<file path="config.mk">
export PLATFORM = ihp-sg13g2
export DESIGN_NAME = prog_mem_loader
export DESIGN_NICKNAME = d
export VERILOG_FILES = /design/src/rtl/prog_mem_loader.sv
export SDC_FILE = /design/constraint.sdc
export NUM_CORES = 1
export LEC_CHECK = 0
export BUFFER_PORTS_ARGS = -buffer_cell sg13g2_buf_4
export CAP_MARGIN = 10
export CORE_UTILIZATION = 49
export DETAILED_ROUTE_END_ITERATION = 8
export PLACE_DENSITY = 0.81
export SKIP_LAST_GASP = 1
export SLEW_MARGIN = 20
export SYNTH_ARGS = -nofsm -noshare
export SYNTH_HDL_FRONTEND = slang
export SYNTH_SLANG_ARGS = --single-unit
</file>
<file path="constraint.sdc">
create_clock -name clk -period 1.1 [get_ports clk]
set_clock_uncertainty 0.05 [all_clocks]
set_input_delay 0.165 -clock clk [delete_from_list [all_inputs] [get_ports clk]]
set_output_delay 0.165 -clock clk [all_outputs]
set_load 0.005 [all_outputs]
</file>
<file path="src/rtl/prog_mem_loader.sv">
// Loads a program image from a valid/ready word stream into the CPU's external
// memory write port, holding the CPU in reset until the image is in place.
module prog_mem_loader #(
  parameter int          NUM_WORDS  = 64,
  parameter logic [31:0] BASE_ADDR  = 32'h0000_0000,
  parameter int          RESET_HOLD = 4,
  localparam int         CW         = $clog2(NUM_WORDS + 1)
) (
  input  logic          clk,
  input  logic          reset,
  input  logic          start,
  input  logic          in_valid,
  input  logic [31:0]   in_data,
  output logic          in_ready,
  output logic          Ext_MemWrite,
  output logic [31:0]   Ext_DataAdr,
  output logic [31:0]   Ext_WriteData,
  output logic          cpu_reset,
  output logic          busy,
  output logic          done,
  output logic [CW-1:0] word_count
);

  localparam int HW = $clog2(RESET_HOLD + 1);

  typedef enum logic [1:0] {IDLE, LOAD, HOLD, RUN} loaderState;

  loaderState    stateReg, stateNext;
  logic [HW-1:0] holdCntReg;
  logic          handshake;
  logic          restart;

  assign in_ready  = (stateReg == LOAD);
  assign busy      = (stateReg == LOAD) || (stateReg == HOLD);
  assign done      = (stateReg == RUN);
  assign handshake = in_valid && in_ready;
  assign restart   = start && ((stateReg == IDLE) || (stateReg == RUN));

  always_comb begin
    stateNext = stateReg;
    case (stateReg)
      IDLE: if (start) stateNext = LOAD;
      LOAD: if (handshake && (word_count == CW'(NUM_WORDS - 1))) stateNext = HOLD;
      // First HOLD cycle carries the last write pulse; leave after RESET_HOLD cycles.
      HOLD: if (holdCntReg == HW'(RESET_HOLD - 1)) stateNext = RUN;
      RUN:  if (start) stateNext = LOAD;
      default: stateNext = IDLE;
    endcase
  end

  always_ff @(posedge clk) begin
    if (reset) begin
      stateReg      <= IDLE;
      holdCntReg    <= '0;
      cpu_reset     <= 1'b1;
      Ext_MemWrite  <= 1'b0;
      Ext_DataAdr   <= 32'h0;
      Ext_WriteData <= 32'h0;
      word_count    <= '0;
    end else begin
      stateReg     <= stateNext;
      // Registered from the next state so the CPU leaves reset on the first RUN cycle.
      cpu_reset    <= (stateNext != RUN);
      Ext_MemWrite <= handshake;
      holdCntReg   <= (stateReg == HOLD) ? holdCntReg + 1'b1 : '0;
      if (handshake) begin
        Ext_DataAdr   <= BASE_ADDR + (32'(word_count) << 2);
        Ext_WriteData <= in_data;
        word_count    <= word_count + 1'b1;
      end else if (restart) begin
        word_count <= '0;
      end
    end
  end

endmodule
</file>
==> flow_metrics.tcl, run 1 <==
set metrics [dict create \
    final.fill_count 432 \
    status "finished clean" \
    postRouteWirelength_mm 9.50 \
    rsz0062_at_grt "no" \
    track_usage_pct 7.76 \
    setup_ws_ns 0.0729 \
    cp.depth 7 \
    seqPwrFrac_pct 72.4 \
    cp_max_fo 8 \
    chipHeight_um 132 \
    post-route-util_pct 71.1 \
    drv_fanout 0 \
    grt_max_degree 9 \
    wire_per_inst_um 21.6 \
    final_cells 440 \
    cts_sinks 53 \
    pin_count 112 \
    synth-simple-area-share_pct 19.5 \
    synth.largest_area_cell "dfrbpq_1" \
    ys_ff_latch 53 \
    stdcell_area_sq_mm 0.00645 \
    syn2layout_area_growth_pct 40.6 \
    synth_cell_types 27 \
    drt_iter0_drc 123 \
    rows 25 \
    fmax_ghz 0.974 \
    fin_crit_sh_pct 93.4 \
    synth_compound_gate_area_share_pct 11.1 \
    post_route_cells_drive_above_1_share_pct 24.5 \
    crit_chain "buf_1 -> nor2b_2 -> and2_2 -> buf_8 -> buf_1 -> nand2_1 -> a21oi_1" \
    cts_tree "built" \
    taps 0 \
    overflow 0 \
    netSwitchingFraction_pct 15.2 \
    slowest_stage "dfrbpq_2" \
    yosysWarnings 1 \
    synthMuxAreaShare_pct 1.19 \
    final_net_count 475 \
    dpl.hpwl_mm 7.95 \
    cts_buffer_depth 2 \
    core_area_sq_mm 0.00907 \
    first_global_vias 2255 \
    avgViaCountPerCell 4.76 \
    die_area_sq_mm 0.0174 \
    yosys-top-cells-area "dfrbpq_1 (57%), nand2_1 (14%), a21oi_1 (9.1%)" \
    synth.most_common_cell "nand2_1" \
    worstMarginPinSlew_ns 0.203 \
    cts_buffers 9 \
    setup_violations 0 \
    firstDrtPassIters 4 \
    dp_slack_ns 0.0377 \
    vias 2093 \
    metal3_length_mm 4.03 \
    cp_slowest_stage_delay_ns 0.21 \
    slew_viol_final 0 \
    arrival_ns 1.07 \
    clk_transition_reported_paths_ns 0.05 \
    routedLengthmetal2_mm 5.37 \
    syn_area_per_cell_sq_um 16.6 \
    dp.cells 426 \
    synth_comb_area_leader "simple AND/OR/NAND/NOR gates" \
    rrSetupSlack_ns 0.07 \
    p_leak_nw 208 \
    netlist_top_cells_count "nand2_1 (86), dfrbpq_1 (53), a21oi_1 (46)" \
    finalCriticalPeriod_ns 1.03 \
    rr_worst_depth 7 \
    diodes 0 \
    maxCapViolations 0 \
    initial_core_util_pct 50.5 \
    worstPathRequired_ns 1.14 \
    netlist_instances 277 \
    critPathLaunchType "flop" \
    grt_pass1_wl_mm 15.2 \
    port_buffers 86 \
    cts_root_buf "buf_4" \
    synthesis.area_sq_mm 0.00458 \
    cp-end-kind "flop" \
    place.gp.congestion 0.537 \
    synth_ff_type "dfrbpq_1" \
    cpMostUsedCell "buf_1" \
    p_switching_mw 0.561 \
    peakVddDrop_mv 7.59 \
    final-hold-violation-count 0 \
    crit_family "simple AND/OR/NAND/NOR gates" \
    ys_seq_area_share_pct 56.6 \
    synth_top_area_share_pct 56.6 \
    r2r-start "stateReg[1]" \
    cp_num_buf_inv 3 \
    tns_ns 0 \
    clk_latency_ns 0.23 \
    cellPowerDensity_mw_per_mm2 573 \
    worstReg2RegEnd "Ext_DataAdr[5]" \
    ant_nets 0 \
    dr_wl_metal4_um 88 \
    placed_cell_area_sq_mm 0.00628 \
    h-tree-depth 3 \
    pwr-share-clk_pct 19.1 \
    slew_headroom_pct 91.9 \
    die_x_um 132 \
    critical_path_class "flop to flop" \
    p_int_mw 3.14 \
    combPwrFrac_pct 8.5 \
    hp-class "primary input to flop" \
    synth_xor_area_share_pct 1.58 \
    post-route-drc-count 0 \
    antenna_found_initial 0 \
    cp-endpoint "Ext_DataAdr[5]" \
    holdBufCountCts 0 \
    worstSetupStartpoint "stateReg[1]" \
]
-- kinds of logic (layout without fill, tap and decap cells) --
kind of cell / Yosys count / count (layout)
other: 2 / 78
buffers and inverters: 47 / 134
xor gates and xnor gates: 5 / 5
AOI/OAI and AO/OA: 54 / 54
muxes: 3 / 3
DFF: 53 / 53
and+or+nand+nor: 113 / 113
-- timing repair --
action                     CTS  global route
setup buffers                0             2
setup endpoints to repair    0            39
resized for setup            0             3
-- sequential cells by signal, indices dropped and copies added, names as in the netlist --
register / count
Ext_WriteData: 32
word_count: 7
Ext_MemWrite: 1
Ext_DataAdr: 7
stateReg: 2
cpu_reset: 1
holdCntReg: 3
-- layer usage --
metal | part of all wire, % | up-vias | track usage [%]
Metal5 | 0 | - | 0
Metal2 | 57 | 905 | 20.9
Metal4 | 0.93 | 0 | 0
Metal3 | 42 | 22 | 11.4
Metal1 | - | 1166 | -
-- power by group through the flow --
stage               Sequential [mW]  Clock, mW  Combinational, mW
floorplan                      2.71          0              0.154
global placement               2.71          0              0.305
detailed placement             2.71          0              0.309
CTS                            2.67      0.736              0.311
global route                   2.67      0.803              0.350
finish                         2.68      0.706              0.316
-- through the flow --
stage | hold WS [ns] | power [mW]
final | 0.0459 | 3.70
after global routing | 0.0317 | 3.83
after CTS | 0.0412 | 3.72
after detailed placement | 0.243 | 3.02
after global placement | 0.238 | 3.02
after floorplan | 0.221 | 2.86
-- cell usage in the layout (no fill, tap or decap) --
cell	count
buf_2	3
a221oi_1	1
xor2_1	1
nor3_1	5
inv_1	8
nand3_1	2
o21ai_1	3
and2_2	1
nand4_1	3
and4_1	1
nor2b_1	4
a21o_1	4
mux2_1	3
or2_1	2
a21oi_1	46
buf_8	6
dfrbpq_2	1
nand3b_1	1
and2_1	3
dfrbpq_1	52
buf_1	22
tielo	25
nand2_1	86
tiehi	53
nor2_1	3
buf_4	95
nor2b_2	1
nor4_2	1
xnor2_1	4
-- how the worst min path moves through the flow --
stage	slack (ns)	to	cells after the start	startpoint
after detailed placement	0.24	Ext_WriteData[8]	2	Ext_WriteData[8]
final	0.05	Ext_WriteData[15]	2	reset
after floorplan	0.22	Ext_WriteData[0]	2	in_data[0]
after global routing	0.03	Ext_WriteData[19]	2	reset
after CTS	0.04	Ext_WriteData[8]	3	in_data[8]
after global placement	0.24	Ext_WriteData[19]	2	Ext_WriteData[19]
-- layout make-up --
| cell class | count | area [sq um] | area share, % |
|---|---|---|---|
| clock buffers | 9 | 131 | 2.03 |
| tie cells | 78 | 566 | 8.78 |
| clock inverters | 3 | 16.3 | 0.253 |
| inverters | 5 | 27.2 | 0.422 |
| multi-input cells | 175 | 1530 | 23.8 |
| repair buffers | 117 | 1580 | 24.5 |
| flip-flops and latches | 53 | 2600 | 40.3 |
Power figures use the tool's default switching activity.
==> run 2, diff against run 1 <==
--- a/config.mk
+++ b/config.mk
@@ -7,9 +7,8 @@
 export LEC_CHECK = 0
 export BUFFER_PORTS_ARGS = -buffer_cell sg13g2_buf_4
 export CAP_MARGIN = 10
-export CORE_UTILIZATION = 49
+export CORE_UTILIZATION = 35
 export DETAILED_ROUTE_END_ITERATION = 8
-export PLACE_DENSITY = 0.81
 export SKIP_LAST_GASP = 1
 export SLEW_MARGIN = 20
 export SYNTH_ARGS = -nofsm -noshare
==> run 2 against run 1 <==
  * Worst hold slack worse by 0.0063 ns
  * Utilization is 19 points lower
  * Sequential share of layout area is 0.091 points higher
  * Clock power increased by 3.8%
  * Design area down 0.23%
  * Non-clock buffer count is 1 higher
  * Register-to-register slack is essentially flat
  * Worst setup slack worse by 0.017 ns
  * Count of clock-buffer cells in the layout unchanged
  * Critical endpoint is now busy
==> flow_metrics.tcl, run 2 (synthesis gave the netlist of run 1 again) <==
set metrics [dict create \
    status "finished clean" \
    use_metal4_pct 0 \
    cp_num_buf_inv 2 \
    slew_headroom_pct 91.8 \
    hold_start "reset" \
    placed_cell_area_sq_mm 0.00622 \
    stdcell_area_sq_mm 0.00643 \
    post_route_cells_drive_above_1_share_pct 25.6 \
    fmax_ghz 0.958 \
    top_register "Ext_WriteData" \
    antenna_found_initial 0 \
    largest_reg_flops 32 \
    track_usage_pct 5.92 \
    diodes 0 \
    cp_slowest_stage_delay_ns 0.21 \
    crit_chain "buf_4 -> xor2_1 -> buf_4" \
    final-hold-violation-count 0 \
    netSwitchingFraction_pct 15.7 \
    initial_core_util_pct 36.8 \
    reg_top3 "Ext_WriteData x32, Ext_DataAdr x7, word_count x7" \
    drv_fanout 0 \
    combPwrFrac_pct 8.4 \
    p_leak_nw 413 \
    pin_count 112 \
    critical_path_class "flop to output port" \
    ant_nets 0 \
    worstMarginPinSlew_ns 0.205 \
    cts_tree "built" \
    dpl.hpwl_mm 7.86 \
    arrival_ns 0.83 \
    avgViaCountPerCell 4.73 \
    chipHeight_um 149 \
    pwr-share-clk_pct 19.7 \
    overflow 0 \
    clk_latency_ns 0.24 \
    vias 2086 \
    die_area_sq_mm 0.0223 \
    cp-end-kind "output port" \
    peakVddDrop_mv 11.1 \
    wire_per_inst_um 21.9 \
    grt-busiest-layer "Metal2" \
    min_path_cells 2 \
    hp-class "primary input to flop" \
    hold-path-endpoint "Ext_WriteData[15]" \
    first_global_vias 2197 \
    h-tree-depth 3 \
    maxCapViolations 0 \
    layout_commonest_cell "buf_4" \
    holdBufCountCts 0 \
    core_area_sq_mm 0.0125 \
    postRouteWirelength_mm 9.64 \
    cellPowerDensity_mw_per_mm2 578 \
    seqPwrFrac_pct 71.9 \
    syn2layout_area_growth_pct 40.3 \
    worstReg2RegEnd "word_count[5]" \
    slowest_stage "dfrbpq_1" \
    final_cells 441 \
    cts_root_buf "buf_4" \
    rows 29 \
    grt_pass1_wl_mm 14.7 \
    slew_viol_final 0 \
    place.gp.congestion 0.535 \
    port_buffers 86 \
    p_int_mw 3.13 \
    worstPathRequired_ns 0.88 \
    layout_common_cells "buf_4 (100), nand2_1 (86), tiehi (53), dfrbpq_1 (52), a21oi_1 (46)" \
    cp_max_fo 8 \
    grt_max_degree 9 \
    post-route-drc-count 0 \
    die_x_um 149 \
    taps 0 \
    critPathLaunchType "flop" \
    drt_iter0_drc 115 \
    final_net_count 476 \
    crit_family "buffers and inverters" \
    cts_buffer_depth 2 \
    rrSetupSlack_ns 0.08 \
    firstDrtPassIters 4 \
    finalCriticalPeriod_ns 1.04 \
    grt_use_metal3_pct 10.1 \
    setup_violations 0 \
    clk_transition_reported_paths_ns 0.05 \
    cpMostUsedCell "buf_4" \
    grt_util_metal2_pct 14.0 \
    r2r-start "stateReg[1]" \
    cts_sinks 53 \
    p_switching_mw 0.584 \
    fin_crit_sh_pct 94.9 \
    rr_worst_depth 5 \
    dp.cells 425 \
    final.fill_count 729 \
    cts_buffers 9 \
]
run 2: changes by cell type in the layout (fill, tap and decap cells not counted):
cell,delta
buf_2,+4
buf_8,-4
buf_4,+5
buf_1,-4
run 2: power by group through the flow:
stage	Combinational (mW)	Clock, mW	Sequential (mW)
finish	0.313	0.733	2.67
global route	0.350	0.842	2.67
CTS	0.302	0.768	2.67
detailed placement	0.301	0	2.71
global placement	0.297	0	2.71
floorplan	0.154	0	2.71
run 2: cell type report:
type,count,area [sq um],area share (%)
clock inverters,3,16.3,0.254
multi-input cells,175,1530,23.8
flip-flops and latches,53,2600,40.4
clock buffers,9,131,2.03
tie cells,78,566,8.80
inverters,5,27.2,0.423
repair buffers,118,1560,24.3
run 2: worst max path at each step:
stage,endpoint,from,cells past startpoint
4_1_cts,Ext_WriteData[28],stateReg[0],6
5_1_grt,busy,stateReg[0],3
6_report,busy,stateReg[0],3
2_1_floorplan,Ext_DataAdr[3],stateReg[0],7
3_3_place_gp,Ext_WriteData[23],stateReg[1],6
3_5_place_dp,Ext_WriteData[4],stateReg[1],6
run 2: timing repair:
action | CTS | global route
setup buffers | 0 | 4
setup endpoints to repair | 8 | 35
resized for setup | 2 | 9
pin swaps | 0 | 1
run 2: through the flow:
| step | power, mW | util (%) | hold WS, ns | setup TNS, ns | setup WS (ns) |
|---|---|---|---|---|---|
| after floorplan | 2.86 | - | 0.221 | 0 | 0.153 |
| final | 3.72 | 51.6 | 0.0395 | 0 | 0.0562 |
| after global routing | 3.86 | 51.6 | 0.0187 | -0.0191 | -0.0185 |
| after detailed placement | 3.01 | 49.9 | 0.241 | -0.0224 | -0.0224 |
| after CTS | 3.74 | 51.1 | 0.0331 | 0 | 0.000261 |
| after global placement | 3.01 | 49.9 | 0.236 | 0 | 0.0424 |
run 2: routing by layer:
layer / up-vias / wire (um)
Metal5: - / 0
Metal4: 0 / 118
Metal3: 17 / 4650
Metal2: 899 / 4860
Metal1: 1170 / -
==> run 3, diff against run 2 <==
--- a/config.mk
+++ b/config.mk
@@ -7,6 +7,7 @@
 export LEC_CHECK = 0
 export BUFFER_PORTS_ARGS = -buffer_cell sg13g2_buf_4
 export CAP_MARGIN = 10
+export CORE_MARGIN = 25
 export CORE_UTILIZATION = 35
 export DETAILED_ROUTE_END_ITERATION = 8
 export SKIP_LAST_GASP = 1
==> run 3 against run 2 <==
  * Via count hardly changed
  * Register-to-register slack hardly changed
  * Worst setup slack better by 0.027 ns
  * Count of clock-buffer cells in the layout stayed put
  * First-iteration DRC count is 28% lower
  * Power is 0.53% lower
  * Final cell count is 1.6% lower
  * Clock power is 3.5% lower
  * Critical path depth stayed put
  * Design area is 0.34% lower
  * Critical endpoint unchanged
  * Largest power group unchanged
==> flow_metrics.tcl, run 3 (synthesis gave the netlist of run 1 again) <==
set metrics [dict create \
    post_route_cells_drive_above_1_share_pct 25.6 \
    slew_headroom_pct 92.2 \
    dpl.hpwl_mm 8.63 \
    h-tree-depth 3 \
    chipHeight_um 164 \
    finalCriticalPeriod_ns 1.02 \
    post-route-drc-count 0 \
    avgViaCountPerCell 4.81 \
    status "finished clean" \
    place.gp.congestion 0.565 \
    vias 2087 \
    r2r-start "stateReg[0]" \
    grt_pass1_wl_mm 15.4 \
    cp-end-kind "output port" \
    worstSetupStartpoint "stateReg[1]" \
    final_net_count 469 \
    cts_root_buf "buf_4" \
    taps 0 \
    ant_nets 0 \
    multiInputGateArea_sq_mm 0.00153 \
    layout_commonest_cell "buf_4" \
    cts_buffer_depth 2 \
    cts_sinks 53 \
    core_area_sq_mm 0.0125 \
    port_buffers 86 \
    critical_path_class "flop to output port" \
    critPathLaunchType "flop" \
    p_leak_nw 413 \
    setup_ws_ns 0.0829 \
    diodes 0 \
    placed_cell_area_sq_mm 0.00624 \
    cts_buffers 9 \
    grt_util_metal2_pct 11.7 \
    reg_top3 "Ext_WriteData x32, Ext_DataAdr x7, word_count x7" \
    overflow 0 \
    hold_slack_ns 0.0489 \
    worstReg2RegEnd "Ext_WriteData[15]" \
    final_cells 434 \
    worstMarginPinSlew_ns 0.197 \
    firstDrtPassIters 4 \
    drt_iter0_drc 83 \
    worstPathRequired_ns 0.88 \
    antenna_found_initial 0 \
    die_x_um 164 \
    rrSetupSlack_ns 0.08 \
    hp-class "primary input to flop" \
    cellPowerDensity_mw_per_mm2 577 \
    arrival_ns 0.80 \
    clk_latency_ns 0.23 \
    power_mw 3.70 \
    dp_slack_ns 0.0623 \
    pin_count 112 \
    track_usage_pct 5.22 \
    layout_common_cells "buf_4 (98), nand2_1 (86), tiehi (53), dfrbpq_1 (52), a21oi_1 (46)" \
    setup_violations 0 \
    drv_fanout 0 \
    largest_reg_flops 32 \
    regArea_sq_mm 0.00260 \
    die_area_sq_mm 0.0270 \
    dp.cells 422 \
    peakVddDrop_mv 8.46 \
    fmax_ghz 0.983 \
    rr_worst_depth 6 \
    cts_tree "built" \
    use_metal4_pct 0 \
    wire_per_inst_um 23.6 \
    first_global_vias 2231 \
    syn2layout_area_growth_pct 39.8 \
    maxCapViolations 0 \
    final-hold-violation-count 0 \
    stdcell_area_sq_mm 0.00641 \
    initial_core_util_pct 36.8 \
    grt-busiest-layer "Metal2" \
    cp-endpoint "busy" \
    slew_viol_final 0 \
    top_register "Ext_WriteData" \
    grt_max_degree 9 \
    grt_use_metal3_pct 9.42 \
    fin_crit_sh_pct 92.5 \
    clk_transition_reported_paths_ns 0.05 \
    cp_max_fo 6 \
    rows 29 \
    final.fill_count 735 \
    postRouteWirelength_mm 10.2 \
]
==> run 3: power by group <==
part | internal, mW | switching [mW]
logic | 0.169 | 0.147
registers | 2.66 | 0.0180
clock network | 0.310 | 0.397
total | 3.14 | 0.562
==> run 3: critical path, stage by stage, from the launching register on <==
cell	delay, ns
dfrbpq_2	0.23
buf_1	0.12
xor2_1	0.12
buf_4	0.10
==> run 3: metal layers <==
metal   wire length, um  vias up  share of wire [%]
Metal5                0        -                  0
Metal4               46        0               0.45
Metal3             5260       12                 51
Metal2             4940      920                 48
Metal1                -     1155                  -
==> run 3: how the worst min path moves through the flow <==
stage	to	cells past startpoint	slack [ns]	startpoint
after floorplan	Ext_WriteData[0]	2	0.22	in_data[0]
after global routing	Ext_WriteData[13]	3	0.03	in_data[13]
after CTS	Ext_WriteData[0]	3	0.04	in_data[0]
final	Ext_WriteData[0]	3	0.05	in_data[0]
after detailed placement	Ext_WriteData[24]	2	0.24	Ext_WriteData[24]
after global placement	Ext_WriteData[24]	2	0.24	Ext_WriteData[24]
==> run 3: repair_timing <==
action | in CTS | in global routing
endpoints found under the hold margin | 0 | 0
hold buffers | 0 | 0
resized for setup | 0 | 7
setup buffers | 0 | 0
endpoints found under the setup margin | 0 | 26
==> run 3: cell type report <==
class                      instances  share of cell area, %
multi-input combinational        175                   23.9
inverter                           5                  0.424
sequential                        53                   40.5
clock inverter                     3                  0.255
tie                               78                   8.83
timing repair buffer             111                   24.0
clock buffer                       9                   2.04
==> run 3: per-stage QoR <==
step                      TNS [ns]  util [%]
final                            0      51.4
after global routing      -0.00397      51.4
after CTS                        0      51.2
after detailed placement         0      50.1
after global placement           0      50.1
after floorplan                  0         -
